<file path="src/rtl/display_driver_row_shifter.sv">
// Multi-lane LED row shifter: primes the pixel-fetch pipe, then clocks COLUMNS pixels out on a divided oclk.
// Optional DISPLAY_ROW_LOADER_REVERSE_EN shifts the row right-to-left for 180-degree mounted panels.
module display_driver_row_shifter #(
   parameter int COLUMNS     = 32,
   parameter int CHANNELS    = 6,
   parameter int PIPE_LENGTH = 1,
   parameter int CLK_DIV     = 1
) (
   input  logic                       clk,
   input  logic                       rst,
   input  logic                       start,
   input  logic                       abort,
   output logic [$clog2(COLUMNS)-1:0] column,
   output logic                       pipe_adv,
   input  logic [CHANNELS-1:0]        pixel_in,
   output logic [CHANNELS-1:0]        data_out,
   output logic                       oclk,
   output logic                       busy,
   output logic                       done
);

   localparam int CW      = $clog2(COLUMNS);
   localparam int CNT_MAX = (PIPE_LENGTH > CLK_DIV) ? PIPE_LENGTH : CLK_DIV;
   localparam int CNT_W   = $clog2(CNT_MAX + 1);

`ifdef DISPLAY_ROW_LOADER_REVERSE_EN
   localparam logic [CW-1:0] COL_FIRST = CW'(COLUMNS - 1);
   localparam logic [CW-1:0] COL_LAST  = CW'(0);
`else
   localparam logic [CW-1:0] COL_FIRST = CW'(0);
   localparam logic [CW-1:0] COL_LAST  = CW'(COLUMNS - 1);
`endif

   localparam logic [CW-1:0]    COL_END    = CW'(COLUMNS - 1);
   localparam logic [CNT_W-1:0] CNT_ZERO   = CNT_W'(0);
   localparam logic [CNT_W-1:0] CNT_ONE    = CNT_W'(1);
   localparam logic [CNT_W-1:0] PRIME_LAST = CNT_W'(PIPE_LENGTH - 1);
   localparam logic [CNT_W-1:0] DIV_LAST   = CNT_W'(CLK_DIV - 1);
   // Only reachable when CLK_DIV > 1; with CLK_DIV == 1 the advance is issued on LOW entry instead.
   localparam logic [CNT_W-1:0] DIV_PRE    = CNT_W'(CLK_DIV - 2);
   localparam logic             DIV_SINGLE = (CLK_DIV == 1) ? 1'b1 : 1'b0;

   typedef enum logic [2:0] {
      IDLE  = 3'd0,
      PRIME = 3'd1,
      SETUP = 3'd2,
      LOW   = 3'd3,
      HIGH  = 3'd4,
      DONE  = 3'd5
   } state_t;

   state_t            state_r;
   logic [CNT_W-1:0]  cnt_r;
   logic [CW-1:0]     col_cnt_r;

   function automatic logic [CW-1:0] next_column(input logic [CW-1:0] col);
`ifdef DISPLAY_ROW_LOADER_REVERSE_EN
      return (col == COL_LAST) ? col : col - CW'(1);
`else
      return (col == COL_LAST) ? col : col + CW'(1);
`endif
   endfunction

   // Row sequencer: state, phase/column counters and every registered output.
   always_ff @(posedge clk) begin
      if (rst) begin
         state_r   <= IDLE;
         cnt_r     <= CNT_ZERO;
         col_cnt_r <= CW'(0);
         column    <= COL_FIRST;
         pipe_adv  <= 1'b0;
         data_out  <= {CHANNELS{1'b0}};
         oclk      <= 1'b0;
         busy      <= 1'b0;
         done      <= 1'b0;
      end else begin
         done     <= 1'b0;
         pipe_adv <= 1'b0;
         // The address moves on once the pipe head has captured it.
         if (pipe_adv) begin
            column <= next_column(column);
         end
         case (state_r)
            IDLE: begin
               oclk      <= 1'b0;
               column    <= COL_FIRST;
               cnt_r     <= CNT_ZERO;
               col_cnt_r <= CW'(0);
               if (start) begin
                  busy <= 1'b1;
                  if (PIPE_LENGTH > 0) begin
                     state_r  <= PRIME;
                     pipe_adv <= 1'b1;
                  end else begin
                     state_r <= SETUP;
                  end
               end else begin
                  busy <= 1'b0;
               end
            end
            PRIME: begin
               if (cnt_r == PRIME_LAST) begin
                  state_r <= SETUP;
               end else begin
                  cnt_r    <= cnt_r + CNT_ONE;
                  pipe_adv <= 1'b1;
               end
            end
            SETUP: begin
               state_r   <= LOW;
               data_out  <= pixel_in;
               cnt_r     <= CNT_ZERO;
               col_cnt_r <= CW'(0);
               pipe_adv  <= DIV_SINGLE;
            end
            LOW: begin
               if (cnt_r == DIV_LAST) begin
                  state_r <= HIGH;
                  oclk    <= 1'b1;
                  cnt_r   <= CNT_ZERO;
               end else begin
                  cnt_r    <= cnt_r + CNT_ONE;
                  pipe_adv <= (cnt_r == DIV_PRE) && (col_cnt_r != COL_END);
               end
            end
            HIGH: begin
               if (cnt_r == DIV_LAST) begin
                  oclk  <= 1'b0;
                  cnt_r <= CNT_ZERO;
                  if (col_cnt_r == COL_END) begin
                     state_r <= DONE;
                     done    <= 1'b1;
                  end else begin
                     state_r   <= LOW;
                     data_out  <= pixel_in;
                     col_cnt_r <= col_cnt_r + CW'(1);
                     pipe_adv  <= DIV_SINGLE && ((col_cnt_r + CW'(1)) != COL_END);
                  end
               end else begin
                  cnt_r <= cnt_r + CNT_ONE;
               end
            end
            DONE: begin
               state_r <= IDLE;
               busy    <= 1'b0;
               oclk    <= 1'b0;
               column  <= COL_FIRST;
            end
            default: begin
               state_r <= IDLE;
               busy    <= 1'b0;
               oclk    <= 1'b0;
               column  <= COL_FIRST;
            end
         endcase
         // Abort overrides everything above; the partial row stays in the panel.
         if (abort && (state_r != IDLE)) begin
            state_r  <= IDLE;
            busy     <= 1'b0;
            oclk     <= 1'b0;
            pipe_adv <= 1'b0;
            done     <= 1'b0;
            column   <= COL_FIRST;
            cnt_r    <= CNT_ZERO;
         end
      end
   end

endmodule

</file>
<file path="config.mk">
export PLATFORM = ihp-sg13g2
export DESIGN_NAME = display_driver_row_shifter
export DESIGN_NICKNAME = d
export VERILOG_FILES = /design/src/rtl/display_driver_row_shifter.sv
export SDC_FILE = /design/constraint.sdc
export NUM_CORES = 1
export LEC_CHECK = 0
export BUFFER_PORTS_ARGS = -buffer_cell sg13g2_buf_2
export CAP_MARGIN = 0
export CORE_MARGIN = 35
export CORE_UTILIZATION = 45
export CTS_BUF_LIST = sg13g2_buf_8
export DETAILED_ROUTE_END_ITERATION = 6
export MAX_ROUTING_LAYER = Metal4
export PLACE_DENSITY = 0.67
export SLEW_MARGIN = 15
export SYNTH_ARGS = -nofsm -noshare
export SYNTH_HDL_FRONTEND = slang
export SYNTH_SLANG_ARGS = --single-unit
export TNS_END_PERCENT = 30
</file>
<file path="constraint.sdc">
create_clock -name clk -period 1.5 [get_ports clk]
set_clock_uncertainty 0.2 [all_clocks]
set_input_delay 0.225 -clock clk [delete_from_list [all_inputs] [get_ports clk]]
set_output_delay 0.225 -clock clk [all_outputs]
set_load 0.02 [all_outputs]
</file>
==> reports/qor.yml, run 1 <==
run_status:
  status: "finished clean"
clocking:
  clock_latency_ns: 0.14
  hold_buffers: 0
  root_buffer: "buf_8"
  cts_buffers: 5
  cts_tree: "built"
  ctsResizeCount: 0
  cts_sinks: 23
  h-tree-depth: 2
  clock_path_buffers: 2
  cts_setup_buffers: 0
  path_clk_slew_ns: 0.03
place:
  dp_hpwl_um: 3916
  io_buffers: 24
  placed_cell_area_um2: 2725
  dp_slack_ns: 0.2360
  place_inst: 198
  gp_congestion: 0.6163
pwr:
  vdd_drop_max_mv: 3.434
  power_mw: 1.410
  powerDensity_nw_per_um2: 495.1
  p_leak_nw: 138.5
global_route:
  antenna_found_initial: 0
  grt_max_degree: 9
  grt_pass1_vias: 1238
  track_usage_pct: 4.630
  grt-ovfl-total: 0
  grt_pass1_wl_um: 7768
route:
  drtIter0Drc: 54
  routed_wl_um: 4929
  vias: 1238
  vias_per_cell: 6.069
  drc_errors: 0
  drtPass1Iterations: 4
  wl_per_cell_um: 24.16
  drtAntennaViolNets: 0
sta:
  fanout_violations: 0
  fin_hold_ws_ns: 0.06909
  finalSetupViolCount: 0
  slew_violations: 0
  hold_viol: 0
  max-slew-margin-rel_pct: 87.77
  period_share_pct: 85.85
  worst_slack_ns: 0.2123
  tns_ns: 0
  min_period_ns: 1.288
  fmax_mhz: 776.6
  rsz0062_at_grt: "false"
  tightestPinTransition_ns: 0.3066
setup_path:
  required_ns: 1.30
  criticalPathCategory: "reg2reg"
  cp_max_fo: 8
  r2r_setup_slack_ns: 0.21
  cp.arrival_ns: 1.09
  endpoint_kind: "register"
  start_kind: "register"
finish:
  multi_input_area_um2: 1112
  fin_nets: 215
  regArea_um2: 1127
  nFillCells: 287
  fin_area_um2: 2849
  final_util_pct: 57.76
  finalNonFillerCells: 204
  syn2layout_area_growth_pct: 18.85
  drive_gt1_share_pct: 16.18
  diodes: 0
yosys:
  yosysSeqAreaShare_pct: 47.02
  yosys_warnings: 1
  synthCells: 149
  syn_area_per_cell_um2: 16.09
  ys_ff_latch: 23
  synthesis.area_um2: 2397
  ys_types: 27
job:
  max_cap_viol_count: 0
floorplanning:
  rows: 18
  start_util_pct: 48.60
  coreArea_um2: 4932
  die_x_um: 143.0
  die-area_um2: 20440
  tap_cells: 0
  io_pins: 25
  die_h_um: 143.0
min_path:
  hp-class: "in2reg"
==> worst max-delay path, cell delays in order, from the launching register on <==
cell      delay (ns)
dfrbpq_1        0.23
buf_1           0.16
o21ai_1         0.16
nand3_1         0.25
nor3_1          0.14
==> report_power, final <==
part	switching, mW	internal, mW	total [mW]
combinational	0.0816	0.0495	0.131
sequential	0.0185	0.864	0.882
clock	0.149	0.248	0.397
total	0.249	1.16	1.41
==> state kept, by name, indices dropped and copies added, names as in the netlist <==
signal,count
pipe_adv,1
done,1
col_cnt_r,5
oclk,1
data_out,6
column,5
busy,1
state_r,3
==> final timing paths <==
path | startpoint | endpoint | depth (start not counted)
worst max-delay path | state_r[1] | column[0] | 4
worst min-delay path | abort | oclk | 2
worst max register to register | state_r[1] | column[0] | 4
worst min register to register | busy | busy | 2
==> routing by layer <==
metal | share of wire [%] | wire, um | GRT usage [%]
Metal4 | 2.0 | 99 | 0
Metal5 | 0 | 0 | -
Metal2 | 52 | 2564 | 8.014
Metal3 | 46 | 2266 | 5.611
==> layout by cell type, fill, tap and decap left out, drive strengths merged <==
cell type,instances
nand3b,1
nor2b,12
a21oi,12
nand2b,2
or3,1
tiehi,23
and3,8
nand2,4
nor3,11
o21ai,10
dfrbpq,23
inv,5
a21o,1
nor2,16
nor4,3
and4,1
and2,7
a221oi,6
a22oi,8
nand3,6
nand4,4
buf,40
==> cell families (layout without fill, tap and decap cells) <==
logic type             after synthesis  count (layout)  share of synthesized area (%)
flip-flops                          23              23                          47.02
other                                1              23                         0.3028
AND/OR/NAND/NOR                     76              76                          30.28
AO/OA/AOI/OAI                       37              37                          16.11
buffers and inverters               12              45                          6.284
==> synth_stat cells <==
library cell	instances	area, um2
dfrbpq_1	23	1127
nor2_1	16	116.1
a21oi_1	12	108.9
nor2b_1	11	99.79
nor3_1	10	90.72
o21ai_1	10	90.72
a22oi_1	8	86.79
and3_1	8	101.6
and2_1	7	63.50
a221oi_1	6	87.09
nand3_1	6	54.43
buf_8	4	94.35
inv_1	4	21.77
nand2_1	4	29.03
nand4_1	4	43.55
buf_2	3	27.22
nor4_1	3	32.66
a21o_1	1	12.70
and4_1	1	14.52
buf_1	1	7.258
nand2b_1	1	9.072
nand2b_2	1	14.52
nand3b_1	1	12.70
nor2b_2	1	12.70
nor3_2	1	16.33
or3_2	1	14.52
tiehi	1	7.258
==> final cells by class <==
type | instances | share of cell area [%]
clock inverter | 1 | 0.1911
tie | 23 | 5.860
multi-input combinational | 113 | 39.04
inverter | 4 | 0.7643
timing repair buffer | 35 | 10.45
clock buffer | 5 | 4.140
sequential | 23 | 39.55
No activity file was read; power rests on OpenSTA's default activity.
==> run 2, diff against run 1 <==
==> constraint.sdc (replaced) <==
create_clock -name clk -period 1.5 [get_ports clk]
set_clock_uncertainty 0.2 [all_clocks]
set_input_delay 0 -clock clk [delete_from_list [all_inputs] [get_ports clk]]
set_output_delay 0 -clock clk [all_outputs]
set_load 0.02 [all_outputs]
==> run 2 against run 1 <==
Final area grew 4.7%. Worst hold slack gained 0.029 ns. Register-to-register slack lost 0.04 ns. Final cell count grew 3.4%. First-iteration DRC count grew 7.4%. Flip-flop and latch count is the same. Global-route usage is the same. Setup slack lost 0.040 ns. Wire length grew 0.43%. Largest cell class unchanged.
==> reports/qor.yml, run 2 (synthesis results as in run 1) <==
clocking:
  clock_path_buffers: 2  # unchanged
  root_buffer: "buf_8"
  h-tree-depth: 2  # unchanged
  ctsResizeCount: 0  # unchanged
  cts_buffers: 5  # unchanged
  clock_latency_ns: 0.14  # about the same
  cts_tree: "built"
  path_clk_slew_ns: 0.03  # about the same
  cts_sinks: 23  # unchanged
finish:
  largest_register_ffs: 6  # unchanged
  layout_commonest_cell: "buf_2"
  diodes: 0  # unchanged
  layout_common_cells: "25 x buf_2, 23 x dfrbpq_1, 23 x tiehi"
  fin_nets: 222  # +3.3%
  top_regs: "data_out (6), col_cnt_r (5), column (5)"
  syn2layout_area_growth_pct: 24.45
  finalNonFillerCells: 211  # +3.4%
  regMostFlops: "data_out"
  drive_gt1_share_pct: 16.11  # -0.063 points
sta:
  rsz0062_at_grt: "false"
  max-slew-margin-rel_pct: 88.88  # +1.1 points
  tns_ns: 0  # unchanged
  slew_violations: 0  # unchanged
  finalSetupViolCount: 0  # unchanged
  tightestPinTransition_ns: 0.2789  # -0.02766 ns
  min_period_ns: 1.328  # +0.03987 ns
  period_share_pct: 88.50  # +2.7 points
  fanout_violations: 0  # unchanged
  fmax_mhz: 753.3  # -3.0%
  hold_viol: 0  # unchanged
job:
  max_cap_viol_count: 0  # unchanged
setup_path:
  crit_end: "data_out[5]"
  rr_worst_depth: 5  # +1
  criticalPathCategory: "reg2reg"
  r2r_setup_slack_ns: 0.17  # -0.04 ns
  slowest_delay_ns: 0.25  # about the same
  slowest_stage: "nor3_2"
  endpoint_kind: "register"
  cp_max_fo: 8  # unchanged
  start_kind: "register"
  r2r-end: "data_out[5]"
  cp.arrival_ns: 1.13  # +0.04 ns
  crit_path_start: "state_r[2]"
  reg2reg_from: "state_r[2]"
  crit_chain: "buf_1, nand3_1, nor3_2, a22oi_1, o21ai_1"
  required_ns: 1.30  # about the same
route:
  drc_errors: 0  # unchanged
  vias: 1234  # -0.32%
  drtAntennaViolNets: 0  # unchanged
  vias_per_cell: 5.848  # -3.6%
  drtPass1Iterations: 4  # unchanged
  drtIter0Drc: 58  # +7.4%
  routed_wl_um: 4950  # +0.43%
  wl_per_cell_um: 23.46  # -2.9%
floorplanning:
  die_x_um: 143.0  # unchanged
  die_h_um: 143.0  # unchanged
  tap_cells: 0  # unchanged
  io_pins: 25  # unchanged
  die-area_um2: 20440  # unchanged
  rows: 18  # unchanged
  start_util_pct: 48.60  # unchanged
  coreArea_um2: 4932  # unchanged
pwr:
  p_leak_nw: 134.1  # -3.2%
  vdd_drop_max_mv: 3.147  # -8.4%
  powerDensity_nw_per_um2: 476.6  # -3.7%
place:
  place_inst: 196  # -1.0%
  gp_congestion: 0.6202  # +0.63%
  io_buffers: 24  # unchanged
  dp_hpwl_um: 3890  # -0.67%
min_path:
  hp-class: "reg2reg"
global_route:
  grt_pass1_vias: 1206  # -2.6%
  grt_pass1_wl_um: 7538  # -3.0%
  track_usage_pct: 4.630  # unchanged
  grt_max_degree: 9  # unchanged
  antenna_found_initial: 0  # unchanged
  grt-ovfl-total: 0  # unchanged
run_status:
  status: "finished clean"
-- run 2: per-stage QoR --
step	area, um2	hold WS, ns	setup slack [ns]	total power [mW]	utilization, %
6_report	2983	0.09846	0.1724	1.422	60.49
5_1_grt	2983	0.1311	0.04641	1.472	60.49
4_1_cts	2983	0.09986	0.1891	1.433	60.49
3_5_place_dp	2713	-0.01837	0.1988	1.018	55.00
3_3_place_gp	2713	-0.02466	0.2404	1.014	55.00
2_1_floorplan	2556	-0.1393	0.4844	0.9872	-
-- run 2: area by class of cell --
cell class              count  area [um2]
tie cells                  23       166.9
repair buffers             42       431.8
clock buffers               5       117.9
fillers                   283        1949
multi-input cells         113        1112
clock inverters             1       5.443
inverters                   4       21.77
flip-flops and latches     23        1127
-- run 2: repair_timing --
action                                 4_1_cts  5_1_grt
setup buffers                                0        0
hold buffers                                 9        0
endpoints found under the hold margin       18        0
-- run 2: how the worst min path moves through the flow --
| stage | from | to | slack [ns] | cells past startpoint |
|---|---|---|---|---|
| 2_1_floorplan | abort | done | -0.14 | 1 |
| 3_3_place_gp | abort | oclk | -0.02 | 2 |
| 3_5_place_dp | abort | done | -0.02 | 2 |
| 4_1_cts | busy | busy | 0.1 | 2 |
| 5_1_grt | busy | busy | 0.13 | 2 |
| 6_report | busy | busy | 0.1 | 2 |
-- run 2: power breakdown --
part           switching [mW]  internal [mW]
clock                   0.148          0.248
combinational          0.0826         0.0613
sequential             0.0185          0.864
total                   0.249           1.17
-- run 2: per-layer routing --
layer	vias to the layer above	routed length, um	share of wire [%]	global-route usage [%]
Metal1	663	-	-	-
Metal2	535	2431	49	7.925
Metal3	36	2321	47	5.681
Metal4	0	197	4.0	0
Metal5	-	0	0	-
-- run 2: worst max-delay path, delay by kind of cell, from the launching register on --
family	cells	cell delay, ns
flip-flops	1	0.21
AO/OA/AOI/OAI	2	0.20
AND/OR/NAND/NOR	2	0.42
buffers and inverters	1	0.16
==> run 3, diff against run 2 <==
--- a/config.mk
+++ b/config.mk
@@ -5,14 +5,14 @@
 export SDC_FILE = /design/constraint.sdc
 export NUM_CORES = 1
 export LEC_CHECK = 0
+export ABC_AREA = 1
 export BUFFER_PORTS_ARGS = -buffer_cell sg13g2_buf_2
 export CAP_MARGIN = 0
 export CORE_MARGIN = 35
 export CORE_UTILIZATION = 45
-export CTS_BUF_LIST = sg13g2_buf_8
 export DETAILED_ROUTE_END_ITERATION = 6
 export MAX_ROUTING_LAYER = Metal4
-export PLACE_DENSITY = 0.67
+export PLACE_DENSITY = 0.68
 export SLEW_MARGIN = 15
 export SYNTH_ARGS = -nofsm -noshare
 export SYNTH_HDL_FRONTEND = slang
==> run 3 against run 2 <==
Global-route usage decreased by 0.49 points. Total power shrank 4.8%. Critical path type unchanged. Area after synthesis fell by 10%. Utilization is 1.7 points higher. First-iteration DRC count decreased by 6.9%.
==> reports/qor.yml, run 3 <==
run_status:
  status: "finished clean"
sta:
  tns_ns: 0  # unchanged
  rsz0062_at_grt: "false"
  tightestPinTransition_ns: 0.2785  # -0.0003972 ns
  fanout_violations: 0  # unchanged
  finalSetupViolCount: 0  # unchanged
  min_period_ns: 1.411  # +0.08339 ns
  period_share_pct: 94.06  # +5.6 points
  max-slew-margin-rel_pct: 88.89  # about the same
  fmax_mhz: 708.7  # -5.9%
  hold_viol: 0  # unchanged
  slew_violations: 0  # unchanged
  fin_hold_ws_ns: 0.1078  # +0.009315 ns
setup_path:
  cp_max_fo: 6  # -2
  criticalPathCategory: "reg2reg"
  crit_path_start: "state_r[0]"
  cp.arrival_ns: 1.30  # +0.17 ns
  rr_worst_depth: 6  # +1
  endpoint_kind: "register"
  required_ns: 1.39  # +0.09 ns
  reg2reg_from: "state_r[0]"
  r2r_setup_slack_ns: 0.09  # -0.08 ns
  start_kind: "register"
floorplanning:
  die_h_um: 139.2  # -2.7%
  start_util_pct: 48.79  # +0.18 points
  coreArea_um2: 4411  # -11%
  die-area_um2: 19360  # -5.3%
  tap_cells: 0  # unchanged
  io_pins: 25  # unchanged
  die_x_um: 139.2  # -2.7%
  rows: 17  # -1
yosys:
  synthesis.area_um2: 2152  # -10%
  syn_area_per_cell_um2: 15.15  # -5.8%
  synthFlopType: "dfrbpq_1"
  synth_top_cells_by_count: "23 x dfrbpq_1, 23 x nand2_1, 22 x nor2_1"
  synthCells: 142  # -4.7%
  synth_top_cell_area_share_pct: 52.36  # +5.3 points
  ys_ff_latch: 23  # unchanged
  synth_area_leaders: "dfrbpq_1 52%, nand2_1 7.8%, nor2_1 7.4%"
  ys_types: 20  # -26%
  yosysTopAreaCell: "dfrbpq_1"
  yosys_warnings: 1  # unchanged
  yosysSeqAreaShare_pct: 52.36  # +5.3 points
clocking:
  ctsResizeCount: 0  # unchanged
  clock_path_buffers: 2  # unchanged
  h-tree-depth: 2  # unchanged
  root_buffer: "buf_2"
  path_clk_slew_ns: 0.08  # +0.05 ns
  cts_tree: "built"
  cts_sinks: 23  # unchanged
  cts_setup_buffers: 0  # unchanged
  clock_latency_ns: 0.21  # +0.07 ns
  cts_buffers: 5  # unchanged
place:
  io_buffers: 24  # unchanged
  dp_hpwl_um: 3373  # -13%
  gp_congestion: 0.6299  # +1.6%
  place_inst: 188  # -4.1%
  placed_cell_area_um2: 2527  # -6.8%
pwr:
  power_mw: 1.353  # -4.8%
  powerDensity_nw_per_um2: 493.5  # +3.6%
  vdd_drop_max_mv: 8.523  # +170%
  p_leak_nw: 116.5  # -13%
route:
  vias_per_cell: 4.995  # -15%
  wl_per_cell_um: 20.74  # -12%
  drtIter0Drc: 54  # -6.9%
  drc_errors: 0  # unchanged
  drtAntennaViolNets: 0  # unchanged
  vias: 1019  # -17%
  drtPass1Iterations: 4  # unchanged
  routed_wl_um: 4231  # -15%
finish:
  layout_commonest_cell: "buf_2"
  top_regs: "data_out (6), col_cnt_r (5), column (5)"
  largest_register_ffs: 6  # unchanged
  finalNonFillerCells: 204  # -3.3%
  regMostFlops: "data_out"
  layout_common_cells: "29 x buf_2, 23 x nand2_1, 23 x dfrbpq_1, 23 x tiehi, 22 x nor2_1"
  fin_nets: 215  # -3.2%
  diodes: 0  # unchanged
  syn2layout_area_growth_pct: 27.40
  drive_gt1_share_pct: 18.63  # +2.5 points
  fin_area_um2: 2742  # -8.1%
global_route:
  grt_pass1_vias: 1076  # -11%
  antenna_found_initial: 0  # unchanged
  grt_pass1_wl_um: 6537  # -13%
  grt_max_degree: 9  # unchanged
  grt-ovfl-total: 0  # unchanged
  track_usage_pct: 4.135  # -0.49 points
min_path:
  hp-class: "in2reg"
  hold_depth: 3  # +1
  hold_start: "rst"
job:
  max_cap_viol_count: 0  # unchanged
## run 3: cell count changes after synthesis, sizes merged, moves of 7 or more
cell and delta:
nor2 +8, nand2 +23, nor2b -7, a22oi -8, and3 -8, inv +8
## run 3: path summary, 6_finish.rpt
kind | endpoint
worst max-delay path | pipe_adv
worst max register to register | pipe_adv
worst min-delay path | col_cnt_r[1]
worst min register to register | busy
## run 3: layout make-up
| cell class | count | area (um2) |
|---|---|---|
| sequential | 23 | 1127 |
| inverter | 12 | 65.32 |
| clock buffer | 5 | 45.36 |
| clock inverter | 1 | 5.443 |
| multi-input combinational | 104 | 936.2 |
| fill | 239 | 1669 |
| tie | 23 | 166.9 |
| timing repair buffer | 36 | 395.5 |
## run 3: stage by stage
stage / utilization [%] / setup slack (ns)
floorplan: - / 0.3706
global placement: 57.30 / 0.2185
detailed placement: 57.30 / 0.1945
CTS: 62.16 / 0.1021
global route: 62.16 / 0.01709
finish: 62.16 / 0.08904
## run 3: report_power, final
part	switching [mW]	internal [mW]
sequential	0.0259	0.891
combinational	0.137	0.0961
clock	0.134	0.0690
total	0.297	1.06
## run 3: logic make-up (layout without fill, tap and decap cells)
family	Yosys count	count (layout)	synth area share, %
buffers and inverters	14	54	3.794
and+or+nand+nor	79	79	31.70
xor gates and xnor gates	4	4	2.698
DFF	23	23	52.36
AOI/OAI and AO/OA	21	21	9.106
other	1	23	0.3373
## run 3: critical path, cell delays in order, from the launching register on
cell           delay, ns
dfrbpq_1            0.24
nor2_2              0.14
nand2_2             0.10
a21oi_2             0.11
nand2_1             0.06
a21oi_1             0.07
dlygate4sd3_1       0.37
## run 3: timing repair
item	4_1_cts	5_1_grt
hold buffers	10	0
hold endpoints to repair	22	0
endpoints found under the setup margin	0	0
## run 3: routing by layer
layer / routed length (um) / vias to the layer above / share of wire, % / global-route usage (%)
Metal5: 0 / - / 0 / -
Metal4: 35 / 0 / 0.83 / 0
Metal3: 1987 / 6 / 47 / 5.357
Metal2: 2208 / 432 / 52 / 6.735
Metal1: - / 581 / - / -
